[config.mk]
export PLATFORM = ihp-sg13g2
export DESIGN_NAME = opl3_write_sequencer
export DESIGN_NICKNAME = d
export VERILOG_FILES = /design/src/rtl/opl3_write_sequencer.sv
export SDC_FILE = /design/constraint.sdc
export NUM_CORES = 1
export LEC_CHECK = 0
export ABC_AREA = 1
export BUFFER_PORTS_ARGS = -buffer_cell sg13g2_buf_2
export CAP_MARGIN = 10
export CORE_ASPECT_RATIO = 1.1
export CORE_MARGIN = 17
export CORE_UTILIZATION = 50
export CTS_CLUSTER_DIAMETER = 100
export DETAILED_ROUTE_END_ITERATION = 7
export GPL_TIMING_DRIVEN = 1
export PLACE_DENSITY = 0.7
export SLEW_MARGIN = 20
export SYNTH_ARGS = -nofsm -noshare
export SYNTH_HDL_FRONTEND = slang
export SYNTH_SLANG_ARGS = --single-unit
[constraint.sdc]
create_clock -name clk -period 1.5 [get_ports clk]
set_input_delay 0.15 -clock clk [delete_from_list [all_inputs] [get_ports clk]]
set_output_delay 0.15 -clock clk [all_outputs]
set_load 0.005 [all_outputs]
[src/rtl/opl3_write_sequencer.sv]
// OPL3 write sequencer: queues decoded 0x388-0x38B byte writes and issues paced
// 9-bit register writes to the OPL3 register file.
module opl3_write_sequencer #(
    parameter int unsigned FIFO_DEPTH = 16,
    parameter int unsigned WR_GAP     = 36
) (
    input  logic       clk,
    input  logic       reset_n,
    input  logic       in_valid,
    input  logic [1:0] in_port,
    input  logic [7:0] in_data,
    output logic       in_ready,
    output logic       wr_en,
    output logic [8:0] wr_addr,
    output logic [7:0] wr_data,
    output logic       busy,
    output logic [7:0] overflow_cnt
);
    localparam int unsigned AW = $clog2(FIFO_DEPTH);
    localparam int unsigned GW = (WR_GAP > 1) ? $clog2(WR_GAP) : 1;

    typedef enum logic [1:0] {
        S_IDLE,
        S_ISSUE,
        S_GAP
    } state_t;

    logic [9:0]    r_mem [FIFO_DEPTH];
    logic [AW:0]   r_wr_ptr;
    logic [AW:0]   r_rd_ptr;
    logic [7:0]    r_ovf;
    state_t        r_state;
    state_t        w_state_nxt;
    logic [8:0]    r_latch;
    logic [8:0]    w_latch_nxt;
    logic [8:0]    r_wr_addr;
    logic [8:0]    w_wr_addr_nxt;
    logic [7:0]    r_wr_data;
    logic [7:0]    w_wr_data_nxt;
    logic [GW-1:0] r_gap;
    logic [GW-1:0] w_gap_nxt;
    logic          w_full;
    logic          w_empty;
    logic          w_push;
    logic          w_pop;
    logic [9:0]    w_head;

    // Extra pointer MSB distinguishes full from empty when the index bits match.
    assign w_empty = (r_wr_ptr == r_rd_ptr);
    assign w_full  = ((r_wr_ptr ^ r_rd_ptr) == {1'b1, {AW{1'b0}}});
    assign w_push  = in_valid && !w_full;
    assign w_head  = r_mem[r_rd_ptr[AW-1:0]];

    always_ff @(posedge clk) begin
        if (w_push) begin
            r_mem[r_wr_ptr[AW-1:0]] <= {in_port, in_data};
        end
    end

    always_ff @(posedge clk) begin
        if (!reset_n) begin
            r_wr_ptr <= '0;
            r_rd_ptr <= '0;
            r_ovf    <= '0;
        end else begin
            if (w_push) begin
                r_wr_ptr <= r_wr_ptr + 1'b1;
            end
            if (w_pop) begin
                r_rd_ptr <= r_rd_ptr + 1'b1;
            end
            if (in_valid && w_full && (r_ovf != 8'hFF)) begin
                r_ovf <= r_ovf + 8'd1;
            end
        end
    end

    always_ff @(posedge clk) begin
        if (!reset_n) begin
            r_state   <= S_IDLE;
            r_latch   <= '0;
            r_wr_addr <= '0;
            r_wr_data <= '0;
            r_gap     <= '0;
        end else begin
            r_state   <= w_state_nxt;
            r_latch   <= w_latch_nxt;
            r_wr_addr <= w_wr_addr_nxt;
            r_wr_data <= w_wr_data_nxt;
            r_gap     <= w_gap_nxt;
        end
    end

    always_comb begin
        w_state_nxt   = r_state;
        w_latch_nxt   = r_latch;
        w_wr_addr_nxt = r_wr_addr;
        w_wr_data_nxt = r_wr_data;
        w_gap_nxt     = r_gap;
        w_pop         = 1'b0;
        unique case (r_state)
            S_IDLE: begin
                if (!w_empty) begin
                    w_pop = 1'b1;
                    // Odd ports carry data; bank always comes from the address port.
                    if (w_head[8]) begin
                        w_wr_addr_nxt = r_latch;
                        w_wr_data_nxt = w_head[7:0];
                        w_state_nxt   = S_ISSUE;
                    end else begin
                        w_latch_nxt = {w_head[9], w_head[7:0]};
                    end
                end
            end
            S_ISSUE: begin
                if (WR_GAP == 0) begin
                    w_state_nxt = S_IDLE;
                end else begin
                    w_gap_nxt   = GW'(WR_GAP - 1);
                    w_state_nxt = S_GAP;
                end
            end
            S_GAP: begin
                if (r_gap == '0) begin
                    w_state_nxt = S_IDLE;
                end else begin
                    w_gap_nxt = r_gap - 1'b1;
                end
            end
            default: begin
                w_state_nxt = S_IDLE;
            end
        endcase
    end

    assign in_ready     = !w_full;
    assign wr_en        = (r_state == S_ISSUE);
    assign wr_addr      = r_wr_addr;
    assign wr_data      = r_wr_data;
    assign busy         = !w_empty || (r_state != S_IDLE);
    assign overflow_cnt = r_ovf;
endmodule

==> results of run 1 <==
## worst max path at each step
stage,depth (start not counted),to,slack [ps],from
after CTS,11,r_latch[0]$_SDFFE_PN0P_,20,flip-flop
after global routing,10,r_mem[8][5]$_DFFE_PP_,-7,r_rd_ptr[0]$_SDFFE_PN0P_
after detailed placement,11,r_latch[0]$_SDFFE_PN0P_,30,flip-flop
after global placement,11,wr_data[0]$_SDFFE_PN0P_,20,flip-flop
final,10,r_mem[6][7]$_DFFE_PP_,100,r_rd_ptr[1]$_SDFFE_PN0P_
after floorplan,10,r_mem[7][0]$_DFFE_PP_,360,r_wr_ptr[1]$_SDFFE_PN0P_
## flip-flops by register name, summed over array words and instances, names as in the netlist, named ones only
register	cells
r_mem	160
r_latch	9
wr_addr	9
overflow_cnt	8
wr_data	8
r_gap	6
r_rd_ptr	5
r_wr_ptr	5
r_state	2
## cell type report
cell class	instances	area (um2)	area share (%)
Inverter	68	377	1.63
Tie cell	216	1570	6.76
Clock buffer	33	1390	5.99
Sequential cell	216	10600	45.6
Multi-Input combinational cell	883	7500	32.3
Timing Repair Buffer	198	1770	7.65
## cells in the mapped netlist
master    instances
inv_1            66
nand4_1           1
nand2_1         327
buf_8            12
nor3_1           16
buf_2            25
nor2_2            4
nor2b_2           3
nor2_1           75
buf_1            24
nand2_2          11
and2_1            1
xnor2_1           5
buf_4            29
o21ai_1         188
tiehi             1
inv_2             1
inv_4             1
nand2b_1         68
nor3_2            3
nand3b_1         18
nor2b_1          38
a21o_1            2
xor2_1            1
nand3_1          84
dfrbpq_1        216
a21oi_1          38
## worst register-to-register path, stage delays in order (launching register included)
cell      delay (ps)
dfrbpq_1         210
xnor2_1          120
nand2_2           60
nor2_2            50
nand2_2           60
nand2_2          110
nor3_2           210
nand2_1          100
buf_4            120
buf_2            120
o21ai_1          110
## through the flow
stage | setup TNS [ps] | utilization [%] | instance area (um2) | setup WS [ps] | hold WS, ps
final | 0 | 60.5 | 23200 | 104 | 106
after global routing | -15.0 | 60.5 | 23200 | -6.61 | 95.7
after CTS | 0 | 60.0 | 23000 | 22.0 | 81.4
after detailed placement | 0 | 56.4 | 21600 | 30.5 | 280
after global placement | 0 | 56.4 | 21600 | 20.5 | 275
after floorplan | 0 | - | 21100 | 362 | 265
## timing repair
action | 4_1_cts | 5_1_grt
gates resized for setup | 0 | 39
endpoints found under the setup margin | 0 | 106
setup buffers | 0 | 9
## cell families (layout without fill, tap and decap cells)
group	Yosys count	count (layout)	share of synthesized area (%)
other	1	216	0.0372
XOR/XNOR	6	6	0.446
buffers and inverters	158	299	7.59
AND/OR/NAND/NOR	649	649	27.1
flip-flops	216	216	54.2
AO/OA/AOI/OAI	228	228	10.6
## layout by cell type (no fill, tap or decap), types with 10 or more instances in the layout
master / synthesis / final
nand3_1: 84 / 84
buf_8: 12 / 10
nand3b_1: 18 / 18
a21oi_1: 38 / 38
buf_16: 0 / 28
buf_1: 24 / 98
inv_1: 66 / 66
nand2_2: 11 / 16
dfrbpq_1: 216 / 215
nand2_1: 327 / 322
nor3_1: 16 / 16
nor2_1: 75 / 70
tiehi: 1 / 216
buf_2: 25 / 80
nor2b_1: 38 / 35
buf_4: 29 / 15
o21ai_1: 188 / 188
nand2b_1: 68 / 68
## per-layer routing
metal   up-vias  wire, um
Metal1     4719         -
Metal2     3831     19300
Metal3      126     15000
Metal4        0       906
Metal5        -         0
## report_power, final
group,switching [mW],internal [mW]
combinational,1.70,1.22
sequential,0.220,8.67
clock,1.63,2.94
==> results.json, run 1 <==
{
  "status": "finished clean",
  "min_path_type": "primary input to flip-flop",
  "cts.sinks": 216,
  "ys_types": 27,
  "hold_violations": 0,
  "syn_to_final_growth_pct": 18.8,
  "num_tap_cells": 0,
  "grt-ovfl-total": 0,
  "antenna_found_initial": 0,
  "min_delay_path_depth": 3,
  "grt-busiest-layer": "Metal2",
  "drv_fanout": 0,
  "grtUsageTotal_pct": 8.67,
  "fin_crit_ps": 1400,
  "via_per_inst": 5.38,
  "r2r_setup_slack_ps": 100,
  "gp_congestion": 0.444,
  "leakagePower_nw": 1060,
  "total_power_mw": 16.4,
  "pin_count": 41,
  "numCtsBuffers": 32,
  "cpLargestDelayFamily": "simple AND/OR/NAND/NOR gates",
  "drive_above_1_share_pct": 10.5,
  "htreeDepth": 2,
  "core.rowCount": 54,
  "power_per_cell_area_mw_per_mm2": 707,
  "initial_utilization_pct": 51.0,
  "r2r-start": "r_rd_ptr[1]$_SDFFE_PN0P_",
  "grt_pass1_wl_um": 55700,
  "post_drt_wl_per_cell_um": 21.8,
  "setup_viol": 0,
  "cts.reportedPaths.clkPinSlew_ps": 30,
  "post-route-period-util_pct": 93.0,
  "metal4_usage_pct": 0.153,
  "yosys.area.top_type": "dfrbpq_1",
  "synth_cells": 1258,
  "rr_endpoint": "r_mem[6][7]$_DFFE_PP_",
  "cts_tree": "built",
  "die_h_um": 241,
  "nets": 1628,
  "vias": 8676,
  "hold-path-endpoint": "r_wr_ptr[0]$_SDFFE_PN0P_",
  "drt-total-wl_um": 35200,
  "cts_hold_repair.buffers": 0,
  "drv_cap": 0,
  "drcViolationCount": 0,
  "path_cells": "xnor2_1 > nand2_2 > nor2_2 > nand2_2 > nand2_2 > nor3_2 > nand2_1 > buf_4 > buf_2 > o21ai_1",
  "cts_root_buf": "buf_8",
  "grt_pass1_vias": 8740,
  "clk_path_buf_depth": 3,
  "yosysTopAreaCellShare_pct": 54.2,
  "ys.warnings.count": 1,
  "crit_type": "flip-flop to flip-flop",
  "worstSetupEndpointType": "flip-flop",
  "grt_max_degree": 9,
  "slew_headroom_pct": 88.5,
  "slew_viol_final": 0,
  "grtUsagemetal2_pct": 21.7,
  "hpwl_um": 27000,
  "peakVddDrop_uv": 22800,
  "max_stage_delay_ps": 210,
  "die_area_mm2": 0.0536,
  "tightest_slew_ps": 288,
  "synth-seq-cells": 216,
  "skew_ps": 7.86,
  "slowest_stage": "dfrbpq_1",
  "fmax_mhz": 717,
  "fin_cells": 1614,
  "critPathArrivalTime_ps": 1560,
  "use_metal3_pct": 13.6,
  "syn_avg_cell_area_um2": 15.5,
  "synth_area_leaders": "dfrbpq_1, nand2_1, o21ai_1",
  "num_antenna_cells": 0,
  "yosysSeqAreaShare_pct": 54.2,
  "rr_worst_depth": 10,
  "die_width_um": 222,
  "clock_latency_ps": 300,
  "worstHoldStart": "in_valid",
  "placed_cells": 1572,
  "synthesis.area_mm2": 0.0195,
  "crit_top_cell": "nand2_2",
  "drt_iter0_markers": 456,
  "drtPass1Iterations": 4,
  "port-buffer-count": 40,
  "critPathRequiredTime_ps": 1660,
  "crit_path_start_kind": "flip-flop",
  "path_max_fanout": 8,
  "crit_buf_inv": 2,
  "fillers": 2048,
  "antenna_left": 0,
  "core_mm2": 0.0383
}
No activity file was read; power rests on OpenSTA's default activity.
==> run 2, diff against run 1 <==
RECOVER_POWER = 50   (was unset)
==> run 2 against run 1 <==
Net effect:
- final cell count unchanged
- power decreased by 0.17%
- worst hold slack got worse by 2.9 ps
- clock-buffer cell count unchanged
- sequential cell count unchanged
- sequential power barely moved
- clock skew down 0.67 ps
- critical endpoint unchanged
- largest cell class unchanged
==> results.json, run 2 (synthesis results as in run 1) <==
{
  "status": "finished clean",
  "total_power_mw": 16.4,
  "fin_ws_ps": 104,
  "place_ws_ps": 30.5,
  "drtPass1Iterations": 4,
  "peakVddDrop_uv": 22600,
  "fillers": 2065,
  "path_max_fanout": 8,
  "final_common_cell": "nand2_1",
  "crit_end": "r_mem[6][7]$_DFFE_PP_",
  "grtUsagemetal2_pct": 21.7,
  "drv_fanout": 0,
  "p_sw_share_pct": 21.7,
  "critPathRequiredTime_ps": 1660,
  "cts_root_buf": "buf_8",
  "drive_above_1_share_pct": 8.98,
  "grtUsageTotal_pct": 8.67,
  "power_per_cell_area_mw_per_mm2": 707,
  "place_area_mm2": 0.0216,
  "num_tap_cells": 0,
  "slew_viol_final": 0,
  "grt_pass1_vias": 8740,
  "num_antenna_cells": 0,
  "clkPwrFrac_pct": 27.9,
  "crit_top_cell": "nand2_2",
  "r2r_setup_slack_ps": 100,
  "drt_iter0_markers": 446,
  "max_stage_delay_ps": 210,
  "crit_buf_inv": 2,
  "vias": 8695,
  "post_drt_wl_per_cell_um": 21.8,
  "slowest_stage": "dfrbpq_1",
  "cts.sinks": 216,
  "grt_pass1_wl_um": 55700,
  "drt-total-wl_um": 35200,
  "intPower_mw": 12.8,
  "clk_path_buf_depth": 3,
  "die_area_mm2": 0.0536,
  "rr_endpoint": "r_mem[6][7]$_DFFE_PP_",
  "cp_num_cells": 10,
  "post-route-period-util_pct": 93.1,
  "initial_utilization_pct": 51.0,
  "metal4_usage_pct": 0.153,
  "cts.reportedPaths.clkPinSlew_ps": 30,
  "path_cells": "xnor2_1 > nand2_2 > nor2_2 > nand2_2 > nand2_2 > nor3_2 > nand2_1 > buf_4 > buf_2 > o21ai_1",
  "r2r-start": "r_rd_ptr[1]$_SDFFE_PN0P_",
  "core_mm2": 0.0383,
  "cpLargestDelayFamily": "simple AND/OR/NAND/NOR gates",
  "via_per_inst": 5.39,
  "tightest_slew_ps": 290,
  "htreeDepth": 2,
  "grt-busiest-layer": "Metal2",
  "hold_violations": 0,
  "antenna_found_initial": 0,
  "crit_type": "flip-flop to flip-flop",
  "hpwl_um": 27000,
  "rr_worst_depth": 10,
  "antenna_left": 0,
  "setup_viol": 0,
  "use_metal3_pct": 13.6,
  "grt-ovfl-total": 0,
  "final_cell_mix": "nand2_1, tiehi, dfrbpq_1",
  "port-buffer-count": 40,
  "hold_ws_ps": 103,
  "largest_register_ffs": 160,
  "cts_hold_repair.buffers": 0,
  "fin_cells": 1614,
  "leakagePower_nw": 1060,
  "p_switching_mw": 3.55,
  "slew_headroom_pct": 88.4,
  "die_width_um": 222,
  "crit_path_start_kind": "flip-flop",
  "nets": 1628,
  "syn_to_final_growth_pct": 18.5,
  "crit_path_start": "r_rd_ptr[1]$_SDFFE_PN0P_",
  "gp_congestion": 0.444,
  "critPathArrivalTime_ps": 1560,
  "clock_latency_ps": 300,
  "pwr-share-seq_pct": 54.3,
  "worstSetupEndpointType": "flip-flop",
  "cts_tree": "built",
  "grt_max_degree": 9,
  "fmax_mhz": 716,
  "drcViolationCount": 0,
  "utilization_pct": 60.4,
  "p_comb_share_pct": 17.7,
  "numCtsBuffers": 32,
  "die_h_um": 241,
  "fin_crit_ps": 1400,
  "min_path_type": "primary input to flip-flop",
  "final_cell_area_mm2": 0.0231,
  "drv_cap": 0,
  "pin_count": 41,
  "placed_cells": 1572,
  "skew_ps": 7.19,
  "core.rowCount": 54,
  "final.setup.tns_ps": 0
}
==> run 2: cell types whose count changed in the layout (fill, tap and decap cells not counted) <==
cell	before	now
buf_1	98	123
buf_2	80	55
==> run 2: worst min path at each step <==
| stage | startpoint | end | cells past startpoint | slack (ps) |
|---|---|---|---|---|
| 3_5_place_dp | r_mem[8][9]$_DFFE_PP_ | r_mem[8][9]$_DFFE_PP_ | 2 | 280 |
| 2_1_floorplan | r_mem[7][2]$_DFFE_PP_ | r_mem[7][2]$_DFFE_PP_ | 2 | 260 |
| 6_report | in_valid | r_wr_ptr[0]$_SDFFE_PN0P_ | 3 | 100 |
| 4_1_cts | in_valid | r_wr_ptr[0]$_SDFFE_PN0P_ | 3 | 80 |
| 5_1_grt | in_valid | r_wr_ptr[0]$_SDFFE_PN0P_ | 3 | 100 |
| 3_3_place_gp | r_mem[13][5]$_DFFE_PP_ | r_mem[13][5]$_DFFE_PP_ | 2 | 280 |
==> run 2: layout make-up <==
cell class	instances	area (um2)	share of cell area, %
multi-input combinational	883	7500	32.4
tie	216	1570	6.77
timing repair buffer	198	1730	7.46
inverter	68	377	1.63
sequential	216	10600	45.7
clock buffer	33	1390	6.00
==> run 2: what timing repair did <==
action | CTS | global route
setup endpoints to repair | 0 | 106
resized for setup | 0 | 39
setup buffers | 0 | 9
==> run 2: routing by layer <==
metal   vias to the layer above  share of wire, %  wire length (um)
Metal5                        -                 0                 0
Metal3                      138                43             15000
Metal2                     3838                54             19200
Metal4                        0               2.8               974
Metal1                     4719                 -                 -
==> run 2: worst reg2reg max path, delay by kind of cell, from the launching register on <==
family | cells | stage delay (ps)
buf+inv | 2 | 240
xor+xnor | 1 | 120
simple gates | 6 | 590
compound gates | 1 | 110
flops | 1 | 210
==> run 2: power groups by stage <==
stage,sequential [mW],clock [mW],combinational (mW)
final,8.89,4.57,2.90
after global routing,8.94,4.83,3.27
after CTS,8.89,4.62,2.85
after detailed placement,8.96,0,2.83
after global placement,8.95,0,2.77
after floorplan,8.89,0,2.13
==> run 3, diff against run 2 <==
clock period = 1.64 ns   (was 1.5 ns; I/O delays follow)
==> run 3 against run 2 <==
Net effect:
- sequential cell count is the same
- largest power group unchanged
- cell area decreased by 1.3%
- wire length is 2.4% higher
==> results.json, run 3 (synthesis results as in run 1) <==
{
  "status": "finished clean",
  "max_stage_delay_ps": 250,
  "clock_latency_ps": 300,
  "port-buffer-count": 40,
  "rsz0062_at_grt": "true",
  "hold_ws_ps": 61.4,
  "cts.reportedPaths.clkPinSlew_ps": 30,
  "worstSetupEndpointType": "flip-flop",
  "post_drt_wl_per_cell_um": 22.5,
  "slowest_stage": "dfrbpq_1",
  "final_cell_mix": "nand2_1, dfrbpq_1, tiehi",
  "via_per_inst": 5.47,
  "cts_root_buf": "buf_8",
  "rr_worst_depth": 12,
  "worstHoldStart": "in_data[3]",
  "slew_headroom_pct": 88.2,
  "initial_utilization_pct": 51.0,
  "drv_fanout": 0,
  "final.setup.tns_ps": 0,
  "min_delay_path_depth": 3,
  "die_width_um": 222,
  "grtUsageTotal_pct": 8.87,
  "rr_endpoint": "r_mem[15][7]$_DFFE_PP_",
  "drv_cap": 0,
  "drt-total-wl_um": 36000,
  "largest_register_ffs": 160,
  "leakagePower_nw": 1060,
  "antenna_found_initial": 0,
  "hpwl_um": 27900,
  "crit_path_start_kind": "flip-flop",
  "crit_type": "flip-flop to flip-flop",
  "fin_ws_ps": 119,
  "slew_viol_final": 0,
  "nets": 1615,
  "vias": 8753,
  "syn_to_final_growth_pct": 16.9,
  "setup_viol": 0,
  "numCtsBuffers": 32,
  "skew_ps": 8.40,
  "cts_tree": "built",
  "post-route-period-util_pct": 92.8,
  "die_area_mm2": 0.0536,
  "num_tap_cells": 0,
  "htreeDepth": 2,
  "core.rowCount": 54,
  "tightest_slew_ps": 296,
  "antenna_left": 0,
  "core_mm2": 0.0383,
  "cts.sinks": 216,
  "drcViolationCount": 0,
  "crit_top_cell": "nand2_2",
  "peakVddDrop_uv": 19800,
  "place_ws_ps": 82.7,
  "grt_max_degree": 9,
  "drive_above_1_share_pct": 6.37,
  "pin_count": 41,
  "hold-path-endpoint": "r_mem[4][3]$_DFFE_PP_",
  "fmax_mhz": 657,
  "critPathRequiredTime_ps": 1800,
  "path_max_fanout": 8,
  "final_cell_area_mm2": 0.0228,
  "total_power_mw": 14.9,
  "hold_violations": 0,
  "gp_congestion": 0.450,
  "min_path_type": "primary input to flip-flop",
  "cts_hold_repair.buffers": 0,
  "fin_crit_ps": 1520,
  "grt-ovfl-total": 0,
  "num_antenna_cells": 0,
  "clk_path_buf_depth": 3,
  "place_area_mm2": 0.0214,
  "r2r-start": "r_wr_ptr[0]$_SDFFE_PN0P_",
  "drt_iter0_markers": 414,
  "grt_pass1_vias": 8699,
  "critPathArrivalTime_ps": 1680,
  "path_cells": "xnor2_1 > nand2_2 > nor2_2 > nand2_2 > nand2_2 > nor2_2 > buf_1 > nand2_1 > buf_4 > buf_2 > nand2_1 > o21ai_1",
  "r2r_setup_slack_ps": 120,
  "die_h_um": 241,
  "drtPass1Iterations": 4,
  "final_common_cell": "nand2_1",
  "power_per_cell_area_mw_per_mm2": 652,
  "grt_pass1_wl_um": 56600
}
[run 3: worst max path at each step]
stage | start | end | slack [ps] | cells after the start
detailed placement | r_wr_ptr[0]$_SDFFE_PN0P_ | r_mem[13][0]$_DFFE_PP_ | 80 | 11
floorplan | r_wr_ptr[1]$_SDFFE_PN0P_ | r_mem[7][0]$_DFFE_PP_ | 500 | 10
global placement | r_wr_ptr[0]$_SDFFE_PN0P_ | r_mem[13][2]$_DFFE_PP_ | 140 | 11
CTS | r_wr_ptr[0]$_SDFFE_PN0P_ | r_mem[13][0]$_DFFE_PP_ | 60 | 11
finish | r_wr_ptr[0]$_SDFFE_PN0P_ | r_mem[15][7]$_DFFE_PP_ | 120 | 12
global route | r_wr_ptr[1]$_SDFFE_PN0P_ | r_mem[8][4]$_DFFE_PP_ | -10 | 9
[run 3: power by group]
group          switching, mW  internal, mW
Clock                   1.48          2.69
Combinational           1.55          1.01
Sequential             0.216          7.93
[run 3: final cells by class]
class | instances | area [um2]
Clock buffer | 33 | 1390
Timing Repair Buffer | 185 | 1480
Multi-Input combinational cell | 883 | 7430
Fill cell | 2117 | 15500
Tie cell | 216 | 1570
Sequential cell | 216 | 10600
Inverter | 68 | 377
[run 3: per-layer routing]
metal	global-route usage, %	routed length [um]	share of wire (%)	vias up
Metal1	-	-	-	4682
Metal2	22.5	19800	55	3919
Metal3	13.5	15000	42	152
Metal4	0.370	1240	3.4	0
Metal5	0	0	0	-
[run 3: through the flow]
| stage | utilization [%] | instances |
|---|---|---|
| 5_1_grt | 59.6 | 1601 |
| 3_5_place_dp | 56.0 | 1561 |
| 3_3_place_gp | 56.0 | 1561 |
| 4_1_cts | 59.6 | 1594 |
| 2_1_floorplan | - | 1473 |
| 6_report | 59.6 | 1601 |
[run 3: critical path: cells and delay by family, from the launching register on]
kind / cells / cell delay (ps)
AO/OA/AOI/OAI: 1 / 50
XOR/XNOR: 1 / 130
buffers and inverters: 3 / 340
flip-flops: 1 / 250
AND/OR/NAND/NOR: 7 / 600
[run 3: what timing repair did]
action / 4_1_cts / 5_1_grt
resized for setup: 0 / 8
endpoints found under the setup margin: 0 / 40
setup buffers: 0 / 8
